==> src/rtl/branch_fwd_ctrl.sv <==
// Hazard and forwarding controller for the X-stage branch comparator.
// Tracks producers in the X, M and W slots, selects forwarding paths and stalls D on load-use.
module branch_fwd_ctrl #(
  parameter int REG_AW = 5
) (
  input  logic              clk,
  input  logic              rst_n,
  input  logic              d_valid,
  input  logic [REG_AW-1:0] d_rs1,
  input  logic [REG_AW-1:0] d_rs2,
  input  logic              d_use_rs1,
  input  logic              d_use_rs2,
  input  logic [REG_AW-1:0] d_rd,
  input  logic              d_reg_write,
  input  logic              d_is_load,
  input  logic              hold,
  input  logic              flush,
  output logic              d_ready,
  output logic              load_use,
  output logic              x_valid,
  output logic [1:0]        b_operand1_sel,
  output logic [1:0]        b_operand2_sel
);

  typedef struct packed {
    logic              valid;
    logic [REG_AW-1:0] rs1;
    logic [REG_AW-1:0] rs2;
    logic              use1;
    logic              use2;
    logic [REG_AW-1:0] rd;
    logic              wr;
    logic              load;
  } x_slot_t;

  typedef struct packed {
    logic              valid;
    logic [REG_AW-1:0] rd;
    logic              wr;
    logic              load;
  } mw_slot_t;

  typedef enum logic [1:0] {
    SEL_RF = 2'b00,
    SEL_XM = 2'b10,
    SEL_MW = 2'b11
  } sel_t;

  x_slot_t  x_q;
  mw_slot_t m_q;
  mw_slot_t w_q;

  x_slot_t  d_slot;
  mw_slot_t x_as_mw;

  logic m1_hit, m2_hit, w1_hit, w2_hit;
  logic lu1, lu2;
  sel_t sel1, sel2;

  // A producer matches only if it actually writes a non-zero register.
  function automatic logic slot_hit(input logic              x_ok,
                                    input logic              use_n,
                                    input logic [REG_AW-1:0] rs,
                                    input mw_slot_t          p);
    return x_ok & use_n & p.valid & p.wr & (p.rd != '0) & (p.rd == rs);
  endfunction

  function automatic sel_t pick_sel(input logic m_hit, input logic m_load, input logic w_hit);
    if (m_hit && !m_load) return SEL_XM;
    else if (m_hit)       return SEL_RF;
    else if (w_hit)       return SEL_MW;
    else                  return SEL_RF;
  endfunction

  assign m1_hit = slot_hit(x_q.valid, x_q.use1, x_q.rs1, m_q);
  assign m2_hit = slot_hit(x_q.valid, x_q.use2, x_q.rs2, m_q);
  assign w1_hit = slot_hit(x_q.valid, x_q.use1, x_q.rs1, w_q);
  assign w2_hit = slot_hit(x_q.valid, x_q.use2, x_q.rs2, w_q);

  assign lu1 = m1_hit & m_q.load;
  assign lu2 = m2_hit & m_q.load;

  // NOTE: every signal assigned in always_comb gets a value on every path, so no latch is inferred.
  always_comb begin
    sel1 = SEL_RF;
    sel2 = SEL_RF;
    sel1 = pick_sel(m1_hit, m_q.load, w1_hit);
    sel2 = pick_sel(m2_hit, m_q.load, w2_hit);
  end

  assign load_use       = lu1 | lu2;
  assign d_ready        = ~hold & ~load_use;
  assign x_valid        = x_q.valid;
  assign b_operand1_sel = sel1;
  assign b_operand2_sel = sel2;

  // Flushed or invalid D instructions enter X as an all-zero bubble.
  always_comb begin
    d_slot = '0;
    if (d_valid && !flush) begin
      d_slot.valid = 1'b1;
      d_slot.rs1   = d_rs1;
      d_slot.rs2   = d_rs2;
      d_slot.use1  = d_use_rs1;
      d_slot.use2  = d_use_rs2;
      d_slot.rd    = d_rd;
      d_slot.wr    = d_reg_write;
      d_slot.load  = d_is_load;
    end
  end

  assign x_as_mw = '{valid: x_q.valid, rd: x_q.rd, wr: x_q.wr, load: x_q.load};

  // NOTE: slot registers use non-blocking assignments so W <= M and M <= X all see pre-edge values.
  always_ff @(posedge clk or negedge rst_n) begin
    if (!rst_n) begin
      x_q <= '0;
      m_q <= '0;
      w_q <= '0;
    end else if (hold) begin
      x_q <= x_q;
      m_q <= m_q;
      w_q <= w_q;
    end else if (load_use) begin
      // The branch waits in X; the load advances and a bubble fills M.
      m_q <= '0;
      w_q <= m_q;
    end else begin
      x_q <= d_slot;
      m_q <= x_as_mw;
      w_q <= m_q;
    end
  end

endmodule
==> config.mk <==
export PLATFORM = ihp-sg13g2
export DESIGN_NAME = branch_fwd_ctrl
export DESIGN_NICKNAME = d
export VERILOG_FILES = /design/src/rtl/branch_fwd_ctrl.sv
export SDC_FILE = /design/constraint.sdc
export NUM_CORES = 1
export LEC_CHECK = 0
export BUFFER_PORTS_ARGS = -buffer_cell sg13g2_buf_2
export CORE_MARGIN = 25
export CORE_UTILIZATION = 60
export DETAILED_ROUTE_END_ITERATION = 16
export PLACE_DENSITY = 0.95
export SLEW_MARGIN = 30
export SYNTH_ARGS = -nofsm -noshare
export SYNTH_HDL_FRONTEND = slang
export SYNTH_SLANG_ARGS = --single-unit
==> constraint.sdc <==
create_clock -name clk -period 3.9 [get_ports clk]
set_input_delay 0.195 -clock clk [delete_from_list [all_inputs] [get_ports clk]]
set_output_delay 0.195 -clock clk [all_outputs]
set_load 0.01 [all_outputs]
==> summary.md, run 1 <==
| Metric | Value |
|---|---|
| Taps Inserted | `0` |
| Power per Cell Area | `211 mW/mm^2` |
| Pwr Total | `0.783 mW` |
| Die W | `124 um` |
| Synth cell types | `23` |
| Part of the power in registers | `68.3%` |
| PnR worst setup slack | `~1.9 ns` |
| Root buf cell | `buf_4` |
| Share of cells above drive strength 1 | `20.6%` |
| Syn-to-layout area delta | `12.5%` |
| Metal4 Use GR | `0.298%` |
| DRC | `0` |
| Metal2 WL | `3400 um` |
| Syn Nets | `188` |
| ANT nets after route | `0` |
| Critical path type | `flop to output pin` |
| Leakage | `~120 nW` |
| Hold Violations, Final | `0` |
| Worst-margin pin slew | `0.455 ns` |
| Status | `finished clean` |
| Reg area | `0.00171 mm^2` |
| Dpl hpwl | `4790 um` |
| #FFs+latches synth | `35` |
| Initial antenna violation count | `0` |
| CP Cell Sequence | `xor2_1 > nor4_2 > a22oi_1 > o21ai_1 > buf_1 > inv_1 > buf_2` |
| Setup Skew | `0.00261 ns` |
| CP required | `between 3 and 4 ns` |
| Most common cell after layout, fill and taps aside | `dfrbpq_1` |
| Slew headroom | `81.9%` |
| Row cnt | `19` |
| Global routing's busiest layer | `Metal2` |
| Comb pwr share | `9.7%` |
| Net switching power | `0.137 mW` |
| Worst-Skew Late Latency | `0.22 ns` |
| Ant. Diodes | `0` |
| CP max FO | `8` |
| IO Port Bufs | `30` |
| Max-fanout violation count | `0` |
| FMAX | `490 MHz` |
| Initial Util | `a little over three fifths` |
| GR Layer Usage Metal3 | `7.78%` |
| Final Wtd Congestion | `0.514` |
| Worst hold slack | `0.165 ns` |
| Design area | `0.00371 mm^2` |
| Final Util | `a little over two thirds` |
| Worst EP arrival | `about 1.9 ns` |
| Final cycle utilization of the critical path | `52.4%` |
| CTS Hold Bufs | `0` |
| Max clock buf depth | `2` |
| Vias in the first global route | `1,446` |
| Post-CTS Setup Bufs | `0` |
| Crit-path slowest cell | `o21ai_1` |
| GRT Util Overall | `5.83%` |
| FILL cells | `between 200 and 250` |
| VDD IR max | `1740 uV` |
| Length of the first detailed-routing pass in iterations | `4` |
| Inst Count DP | `200` |
| Core Area | `0.00527 mm^2` |
| Post-CTS sizing | `0` |
| Chip height | `124 um` |
| Metal2 usage | `16.3%` |
| WL Metal3 | `2380 um` |
| Largest net degree at the start of global routing | `9` |
| IO Pins | `31` |
| CTS tree | `built` |
| Min-Delay Path Class | `primary input to flop` |
| Area of the mapped netlist | `0.00329 mm^2` |
| Final setup vio count | `0` |
| First-pass GRT wire length | `between 9000 and 10,000 um` |
| Int Power | `0.647 mW` |
| Average cell area after synthesis | `20.1 um^2` |
| Commonest non-fill, non-tap cells in the layout | `dfrbpq_1 (35), buf_2 (30), mux2_1 (24), and2_1 (23), o21ai_1 (18)` |
| Post-Place Setup Slack | `2.16 ns` |
| CP endpoint kind | `output pin` |
| Min cycle time layout | `2.04 ns` |
| Critical Path Max Stage Delay | `0.42 ns` |
| Num Clock Sinks | `35` |
| CP Launch Type | `flop` |
| Die area | `0.0154 mm^2` |
| Dpl cell area | `0.00355 mm^2` |
| Warnings from Yosys | `1` |
| Multi-input logic area | `approximately 0.0014 mm^2` |
| Drt wl/cell | `28.5 um` |
| TritonCTS buffer count | `9` |
| Synth Instances | `between 150 and 200` |
| Metal4 wire len | `316 um` |
| Initial DRC count | `102` |
| Slack of the worst reg-to-reg path | `about 2.1 ns` |
| Sequential share of the synthesized area | `52.0%` |
| Layout Nets | `between 200 and 250` |
| Avg Vias per Cell | `6.51` |
| Buffers plus inverters on the worst setup path | `3` |
| Clk slew on worst S/H paths | `roughly 0.040 ns` |
| Number of H-tree levels | `3` |
| Fin Setup TNS | `0 ns` |
| Max Cap Viol | `0` |
| Final cell count without fillers | `214` |
| Clock power share | `22.0%` |
| Total congestion overflow | `0` |
| Slew Viols, Final | `0` |
| Final WL | `6100 um` |
| RSZ-0062 raised after global routing | `false` |
| Switching Fraction | `17.4%` |
| Worst path top cell family by delay | `compound AO/OA/AOI/OAI gates` |
| Vias | `about 1,400` |
[sequential cells by signal (all words and copies together), names as in the netlist]
name	cells
x_q	12
m_q	8
w_q	7
x_as_mw	7
x_valid	1
[power by group through the flow]
stage	clock (mW)	combinational, mW	sequential, mW
floorplan	0	0.0543	0.535
global placement	0	0.0700	0.539
detailed placement	0	0.0745	0.540
CTS	0.176	0.0753	0.535
global route	0.191	0.0831	0.537
finish	0.173	0.0756	0.535
[cells in the mapped netlist]
cell           number  area, um^2
inv_1               4        21.8
nor2b_1             2        18.1
nor4_2              2        43.5
a21oi_1             4        36.3
buf_8               2        47.2
nand2_2             1        10.9
dfrbpq_1           35        1710
nand4_1             2        21.8
o21ai_1            18         163
buf_4               2        29.0
a22oi_1             1        10.8
buf_1               2        14.5
mux2_1             24         435
xor2_1             16         232
and2_1             23         209
a21o_1              2        25.4
xnor2_1             4        58.1
dlygate4sd2_1       2        29.0
mux2_2              2        39.9
nor2_1              1        7.26
nand3_1             2        18.1
nand2_1             9        65.3
nor4_1              4        43.5
[logic make-up (layout without fill, tap and decap cells)]
family / after synthesis / in the layout / synth area share [%]
simple gates: 46 / 46 / 13.3
flops: 35 / 35 / 52.0
mux: 26 / 26 / 14.4
compound gates: 25 / 25 / 7.16
xor+xnor: 20 / 20 / 8.81
buf+inv: 12 / 62 / 4.30
[area by class of cell]
type / count / share of cell area [%]
flip-flops and latches: 35 / 46.3
repair buffers: 44 / 10.1
inverters: 4 / 0.587
clock inverters: 5 / 0.734
clock buffers: 9 / 3.52
multi-input cells: 117 / 38.8
[path summary, 6_finish.rpt]
kind / start / to / cells after the start
min in group asynchronous: rst_n / x_as_mw[5] / 1
worst min register to register: m_q[7] / m_q[7] / 2
worst max register to register: m_q[3] / x_q[16] / 6
max in group asynchronous: rst_n / w_q[2] / 2
worst max-delay path: m_q[3] / d_ready / 7
worst min-delay path: hold / m_q[1] / 2
[layer usage]
layer,up-vias,part of all wire (%)
Metal3,61,39
Metal2,647,56
Metal5,-,0
Metal1,685,-
Metal4,0,5.2
Power figures use the tool's default switching activity.
==> run 2: changes to the inputs <==
Settings changed: CORE_UTILIZATION 60 to 56, PLACE_DENSITY 0.95 to 0.9.
Clock period 3.9 ns to 1.9 ns, I/O delays scaled along.
==> summary.md, run 2 (synthesized netlist as in run 1, its figures left out) <==
| Metric | Value |
|---|---|
| Status | `finished clean` |
| Vias | `1,331 (-4.5%)` |
| Worst EP arrival | `1.49 ns (-0.36 ns)` |
| Num Clock Sinks | `35 (unchanged)` |
| First-pass GRT wire length | `9400 um (-4.8%)` |
| Drt wl/cell | `27.3 um (-4.4%)` |
| Slew Viols, Final | `0 (unchanged)` |
| Max-fanout violation count | `0 (unchanged)` |
| Post-Place Setup Slack | `0.463 ns (-1.69 ns)` |
| Metal2 WL | `3310 um (-2.8%)` |
| Number of H-tree levels | `3 (unchanged)` |
| PnR worst setup slack | `0.317 ns (-1.54 ns)` |
| CP max FO | `8 (unchanged)` |
| Global routing's busiest layer | `Metal2` |
| Total congestion overflow | `0 (unchanged)` |
| ANT nets after route | `0 (unchanged)` |
| DRC | `0 (unchanged)` |
| Worst-Skew Late Latency | `0.22 ns (about the same)` |
| Post-CTS sizing | `0 (unchanged)` |
| Metal4 Use GR | `0% (-0.30 points)` |
| Commonest non-fill, non-tap cells in the layout | `dfrbpq_1 (35), buf_2 (30), mux2_1 (24), and2_1 (23), o21ai_1 (18)` |
| GRT Util Overall | `5.34% (-0.49 points)` |
| IO Port Bufs | `30 (unchanged)` |
| Min-Delay Path Class | `primary input to flop` |
| IO Pins | `31 (unchanged)` |
| Max FFs per register | `12 (unchanged)` |
| TritonCTS buffer count | `9 (unchanged)` |
| Avg Vias per Cell | `6.16 (-5.3%)` |
| WL Metal3 | `2450 um (+2.6%)` |
| Die area | `0.0161 mm^2 (+4.2%)` |
| RR Startpoint | `x_q[10]` |
| Final Wtd Congestion | `0.505 (-1.8%)` |
| Max clock buf depth | `2 (unchanged)` |
| FMAX | `632 MHz` |
| Dpl hpwl | `4710 um (-1.6%)` |
| Min-delay src | `hold` |
| CP Launch Type | `flop` |
| Initial antenna violation count | `0 (unchanged)` |
| Fin Setup TNS | `0 ns (unchanged)` |
| VDD IR max | `2420 uV (+39%)` |
| Slew headroom | `91.1% (+9.2 points)` |
| Metal4 wire len | `131 um (-59%)` |
| Largest net degree at the start of global routing | `9 (unchanged)` |
| Chip height | `127 um (+2.1%)` |
| Most common cell after layout, fill and taps aside | `dfrbpq_1` |
| Syn-to-layout area delta | `12.9%` |
| Metal2 usage | `14.1% (-2.2 points)` |
| R2r worst-path depth | `6 (unchanged)` |
| Initial DRC count | `96 (-5.9%)` |
| Leakage | `132 nW (+6.2%)` |
| CP required | `1.80 ns (-1.90 ns)` |
| Final WL | `5890 um (-3.5%)` |
| Worst Hold Path Cells | `3 (+1)` |
| Taps Inserted | `0 (unchanged)` |
| CTS tree | `built` |
| Vias in the first global route | `1,407 (-2.7%)` |
| Die W | `127 um (+2.1%)` |
| Hold Violations, Final | `0 (unchanged)` |
| Post-CTS Setup Bufs | `0 (unchanged)` |
| Setup Skew | `0.00457 ns (+0.00196 ns)` |
| CP endpoint kind | `output pin` |
| Largest registers | `x_q x12, m_q x8` |
| Slack of the worst reg-to-reg path | `0.44 ns (-1.63 ns)` |
| Final setup vio count | `0 (unchanged)` |
| Power per Cell Area | `432 mW/mm^2 (+100%)` |
| Share of cells above drive strength 1 | `20.4% (-0.19 points)` |
| Clk slew on worst S/H paths | `0.04 ns (about the same)` |
| GR Layer Usage Metal3 | `7.97% (+0.19 points)` |
| Min cycle time layout | `1.58 ns` |
| RSZ-0062 raised after global routing | `false` |
| CTS Hold Bufs | `0 (unchanged)` |
| Row cnt | `19 (unchanged)` |
| Root buf cell | `buf_4` |
| Ant. Diodes | `0 (unchanged)` |
| Largest Register | `x_q` |
| Critical path type | `flop to output pin` |
| Initial Util | `60.5% (-2.0 points)` |
| Crit Reg-Reg Endpoint | `x_as_mw[4]` |
| Worst-margin pin slew | `0.224 ns (-0.231 ns)` |
| Length of the first detailed-routing pass in iterations | `4 (unchanged)` |
| Layout Nets | `237 (+0.85%)` |
| Hold Crit Endpoint | `m_q[1]` |
| Max Cap Viol | `0 (unchanged)` |
| Final cycle utilization of the critical path | `83.3%` |
| Core Area | `0.00545 mm^2 (+3.3%)` |
-- run 2: cell types whose count changed in the layout (fill, tap and decap cells not counted), sizes merged --
cell,before,now
buf,53,55
-- run 2: cell type report --
class                           count  area (um^2)
Sequential cell                    35         1710
Timing Repair Buffer               46          388
Multi-Input combinational cell    117         1440
Inverter                            4         21.8
Clock buffer                        9          131
Fill cell                         242         1730
Clock inverter                      5         27.2
-- run 2: worst max path at each step --
stage | from | to | slack, ns | cells past startpoint
after global routing | m_q[2] | d_ready | 0.15 | 7
after global placement | x_q[10] | x_q[16] | 0.57 | 6
after floorplan | m_q[3] | x_q[10] | 0.58 | 7
after CTS | x_q[10] | d_ready | 0.31 | 7
after detailed placement | x_q[10] | x_as_mw[4] | 0.46 | 6
final | x_q[10] | d_ready | 0.32 | 7
-- run 2: power by group --
group          total, mW  switching [mW]  internal (mW)
logic              0.153          0.0681         0.0850
registers           1.10          0.0362           1.06
clock network      0.355           0.174          0.181
-- run 2: worst max-delay path, stage by stage, from the launching register on --
cell,delay (ns)
dfrbpq_1,0.22
xor2_1,0.13
nor4_2,0.19
a22oi_1,0.16
o21ai_1,0.17
buf_1,0.24
inv_1,0.07
buf_2,0.09
-- run 2: per-layer routing --
metal,up-vias,share of wire (%)
Metal4,0,2.2
Metal1,694,-
Metal3,37,42
Metal5,-,0
Metal2,600,56
-- run 2: metrics by stage --
| step | std cells | util [%] | cell area [um^2] | hold slack (ns) | power [mW] |
|---|---|---|---|---|---|
| after floorplan | 164 | - | 3290 | 0.192 | 1.21 |
| after global placement | 202 | 65.4 | 3560 | 0.286 | 1.25 |
| after detailed placement | 202 | 65.4 | 3560 | 0.290 | 1.26 |
| after CTS | 216 | 68.3 | 3720 | 0.0578 | 1.61 |
| after global routing | 216 | 68.3 | 3720 | 0.0685 | 1.66 |
| final | 216 | 68.3 | 3720 | 0.0653 | 1.61 |
==> run 3: changes to the inputs <==
Settings changed: ABC_AREA set to 1, CORE_UTILIZATION 56 to 57.
Clock period 1.9 ns to 1.61 ns, I/O delays scaled along.
==> summary.md, run 3 <==
| Metric | Value |
|---|---|
| Largest net degree at the start of global routing | `9 (unchanged)` |
| Post-CTS sizing | `0 (unchanged)` |
| Max FFs per register | `12 (unchanged)` |
| Synth top area share | `48.1% (-3.9 points)` |
| Status | `finished clean` |
| Max clock buf depth | `2 (unchanged)` |
| Yosys top cell by area | `dfrbpq_1` |
| Metal2 WL | `3220 um (-2.7%)` |
| Largest Register | `x_q` |
| Initial Util | `60.2% (-0.28 points)` |
| Min cycle time layout | `1.46 ns` |
| ANT nets after route | `0 (unchanged)` |
| #FFs+latches synth | `35 (unchanged)` |
| Final WL | `5650 um (-4.0%)` |
| Die area | `0.0167 mm^2 (+3.7%)` |
| Num Clock Sinks | `35 (unchanged)` |
| FMAX | `686 MHz` |
| First-pass GRT wire length | `9100 um (-3.2%)` |
| Sequential share of the synthesized area | `48.1% (-3.9 points)` |
| CP endpoint kind | `output pin` |
| Final Wtd Congestion | `0.501 (-0.65%)` |
| Core Area | `0.00591 mm^2 (+8.6%)` |
| Vias in the first global route | `1,576 (+12%)` |
| Post-synthesis xor/xnor area fraction | `7.34% (-1.5 points)` |
| Net switching power | `0.311 mW (+12%)` |
| CP required | `1.53 ns (-0.27 ns)` |
| Syn-to-layout area delta | `10.7%` |
| Metal4 wire len | `152 um (+16%)` |
| Final setup vio count | `0 (unchanged)` |
| Final cycle utilization of the critical path | `90.6%` |
| Setup Skew | `0.00357 ns (-0.000997 ns)` |
| VDD IR max | `5040 uV (+110%)` |
| TritonCTS buffer count | `9 (unchanged)` |
| Pwr Total | `1.86 mW (+16%)` |
| RSZ-0062 raised after global routing | `false` |
| Most common cell after layout, fill and taps aside | `nand2_1` |
| Leakage | `142 nW (+7.9%)` |
| Commonest non-fill, non-tap cells in the layout | `nand2_1 (67), dfrbpq_1 (35), buf_2 (31), nand3_1 (29), nor2b_1 (20)` |
| Area of the mapped netlist | `0.00356 mm^2 (+8.1%)` |
| Initial antenna violation count | `0 (unchanged)` |
| Switching Fraction | `16.7% (-0.57 points)` |
| CTS tree | `built` |
| Length of the first detailed-routing pass in iterations | `4 (unchanged)` |
| IO Pins | `31 (unchanged)` |
| Post-synthesis mux area share | `2.04% (-12 points)` |
| GRT Util Overall | `4.96% (-0.38 points)` |
| Number of H-tree levels | `3 (unchanged)` |
| Area contributors post-synth | `dfrbpq_1 (48%), nand2_1 (14%), nand3_1 (7.4%)` |
| Max Cap Viol | `0 (unchanged)` |
| Chip height | `129 um (+1.8%)` |
| Compound-Gate Fraction of Synth Area | `1.58% (-5.6 points)` |
| Vias | `1,505 (+13%)` |
| Slew Viols, Final | `0 (unchanged)` |
| WL Metal3 | `2270 um (-7.4%)` |
| Avg Vias per Cell | `5.34 (-13%)` |
| Die W | `129 um (+1.8%)` |
| Initial DRC count | `106 (+10%)` |
| Slew headroom | `91.2% (+0.15 points)` |
| Largest family of logic cells by synthesized area | `simple AND/OR/NAND/NOR gates` |
| Most common library cells after synthesis | `nand2_1 (67), dfrbpq_1 (35), nand3_1 (29)` |
| Total congestion overflow | `0 (unchanged)` |
| Syn Nets | `255 (+36%)` |
| Int Power | `1.55 mW (+16%)` |
| Post-synthesis simple-gate area fraction | `34.0% (+21 points)` |
| Share of cells above drive strength 1 | `18.8% (-1.6 points)` |
| Clk slew on worst S/H paths | `0.04 ns (about the same)` |
| CTS Hold Bufs | `0 (unchanged)` |
| Power per Cell Area | `471 mW/mm^2 (+9.0%)` |
| Taps Inserted | `0 (unchanged)` |
| Comb pwr share | `8.8% (-0.7 points)` |
| Drt wl/cell | `20.0 um (-26%)` |
| Worst-Skew Late Latency | `0.22 ns (about the same)` |
| Part of the power in registers | `69.2% (+0.8 points)` |
| Layout Nets | `303 (+28%)` |
| DRC | `0 (unchanged)` |
| Root buf cell | `buf_4` |
| Min-Delay Path Class | `primary input to flop` |
| Synth Flop Type | `dfrbpq_1` |
| Average cell area after synthesis | `15.4 um^2 (-23%)` |
| Ant. Diodes | `0 (unchanged)` |
| Synth cell types | `24 (+4.3%)` |
| CP Launch Type | `flop` |
| Warnings from Yosys | `1 (unchanged)` |
| CP max FO | `8 (unchanged)` |
| Hold Violations, Final | `0 (unchanged)` |
| Largest registers | `x_q x12, m_q x8` |
| Fin Setup TNS | `0 ns (unchanged)` |
| IO Port Bufs | `30 (unchanged)` |
| Post-CTS Setup Bufs | `0 (unchanged)` |
| Critical path type | `flop to output pin` |
| Count leader, synth | `nand2_1` |
| Worst-margin pin slew | `0.220 ns (-0.00374 ns)` |
| Max-fanout violation count | `0 (unchanged)` |
| Dpl hpwl | `4570 um (-3.0%)` |
| Clock power share | `22.0% (about the same)` |
| Row cnt | `20 (+1)` |
| Worst EP arrival | `1.38 ns (-0.11 ns)` |
| Final Util | `66.7% (-1.6 points)` |
| Synth Instances | `231 (+41%)` |
run 3: final timing paths:
path                             from          to  slack, ns  depth (start not counted)
setup / recovery              x_valid    load_use       0.15                         11
hold / removal                   hold      m_q[1]       0.08                          3
setup reg to reg              x_valid  x_as_mw[5]       0.32                         11
hold reg to reg            x_as_mw[2]  x_as_mw[2]       0.29                          2
max in group asynchronous       rst_n      m_q[2]       1.06                          3
min in group asynchronous       rst_n      w_q[5]       0.10                          1
run 3: power groups by stage:
stage | Sequential (mW) | Clock [mW] | Combinational, mW
global route | 1.29 | 0.454 | 0.185
global placement | 1.30 | 0 | 0.159
CTS | 1.28 | 0.418 | 0.165
detailed placement | 1.30 | 0 | 0.164
floorplan | 1.29 | 0 | 0.118
finish | 1.28 | 0.408 | 0.164
run 3: cell families (layout without fill, tap and decap cells):
family,Yosys count,count (layout)
simple gates,145,145
flops,35,35
mux,4,4
compound gates,6,6
buf+inv,23,74
xor+xnor,18,18
run 3: area by class of cell:
type	instances	area (um^2)
multi-input combinational	173	1600
sequential	35	1710
clock buffer	9	131
fill	300	1970
inverter	12	65.3
timing repair buffer	48	405
clock inverter	5	27.2
run 3: per-stage QoR:
step                      cells  worst slack (ns)  cell area (um^2)  hold slack [ns]
after CTS                   282             0.143              3940           0.0699
after global placement      268             0.364              3790            0.278
after detailed placement    268             0.356              3790            0.278
final                       282             0.152              3940           0.0833
after global routing        282            0.0152              3940           0.0802
after floorplan             231             0.587              3560            0.178
run 3: routing by layer:
metal   up-vias  GRT usage, %  part of all wire (%)
Metal1      859             -                     -
Metal4        2             0                   2.7
Metal3       27          7.35                    40
Metal2      617          13.2                    57
Metal5        -             0                  0.27
run 3: worst max-delay path: stages, from the launching register on:
cell and delay (ns):
dfrbpq_1 0.24, nand2_2 0.08, nor2_1 0.07, nand2_1 0.08, nor2_2 0.07, nand2_2 0.07, nand2_2 0.05, nand2_2 0.09
buf_1 0.15, buf_1 0.14, inv_1 0.04, buf_2 0.08
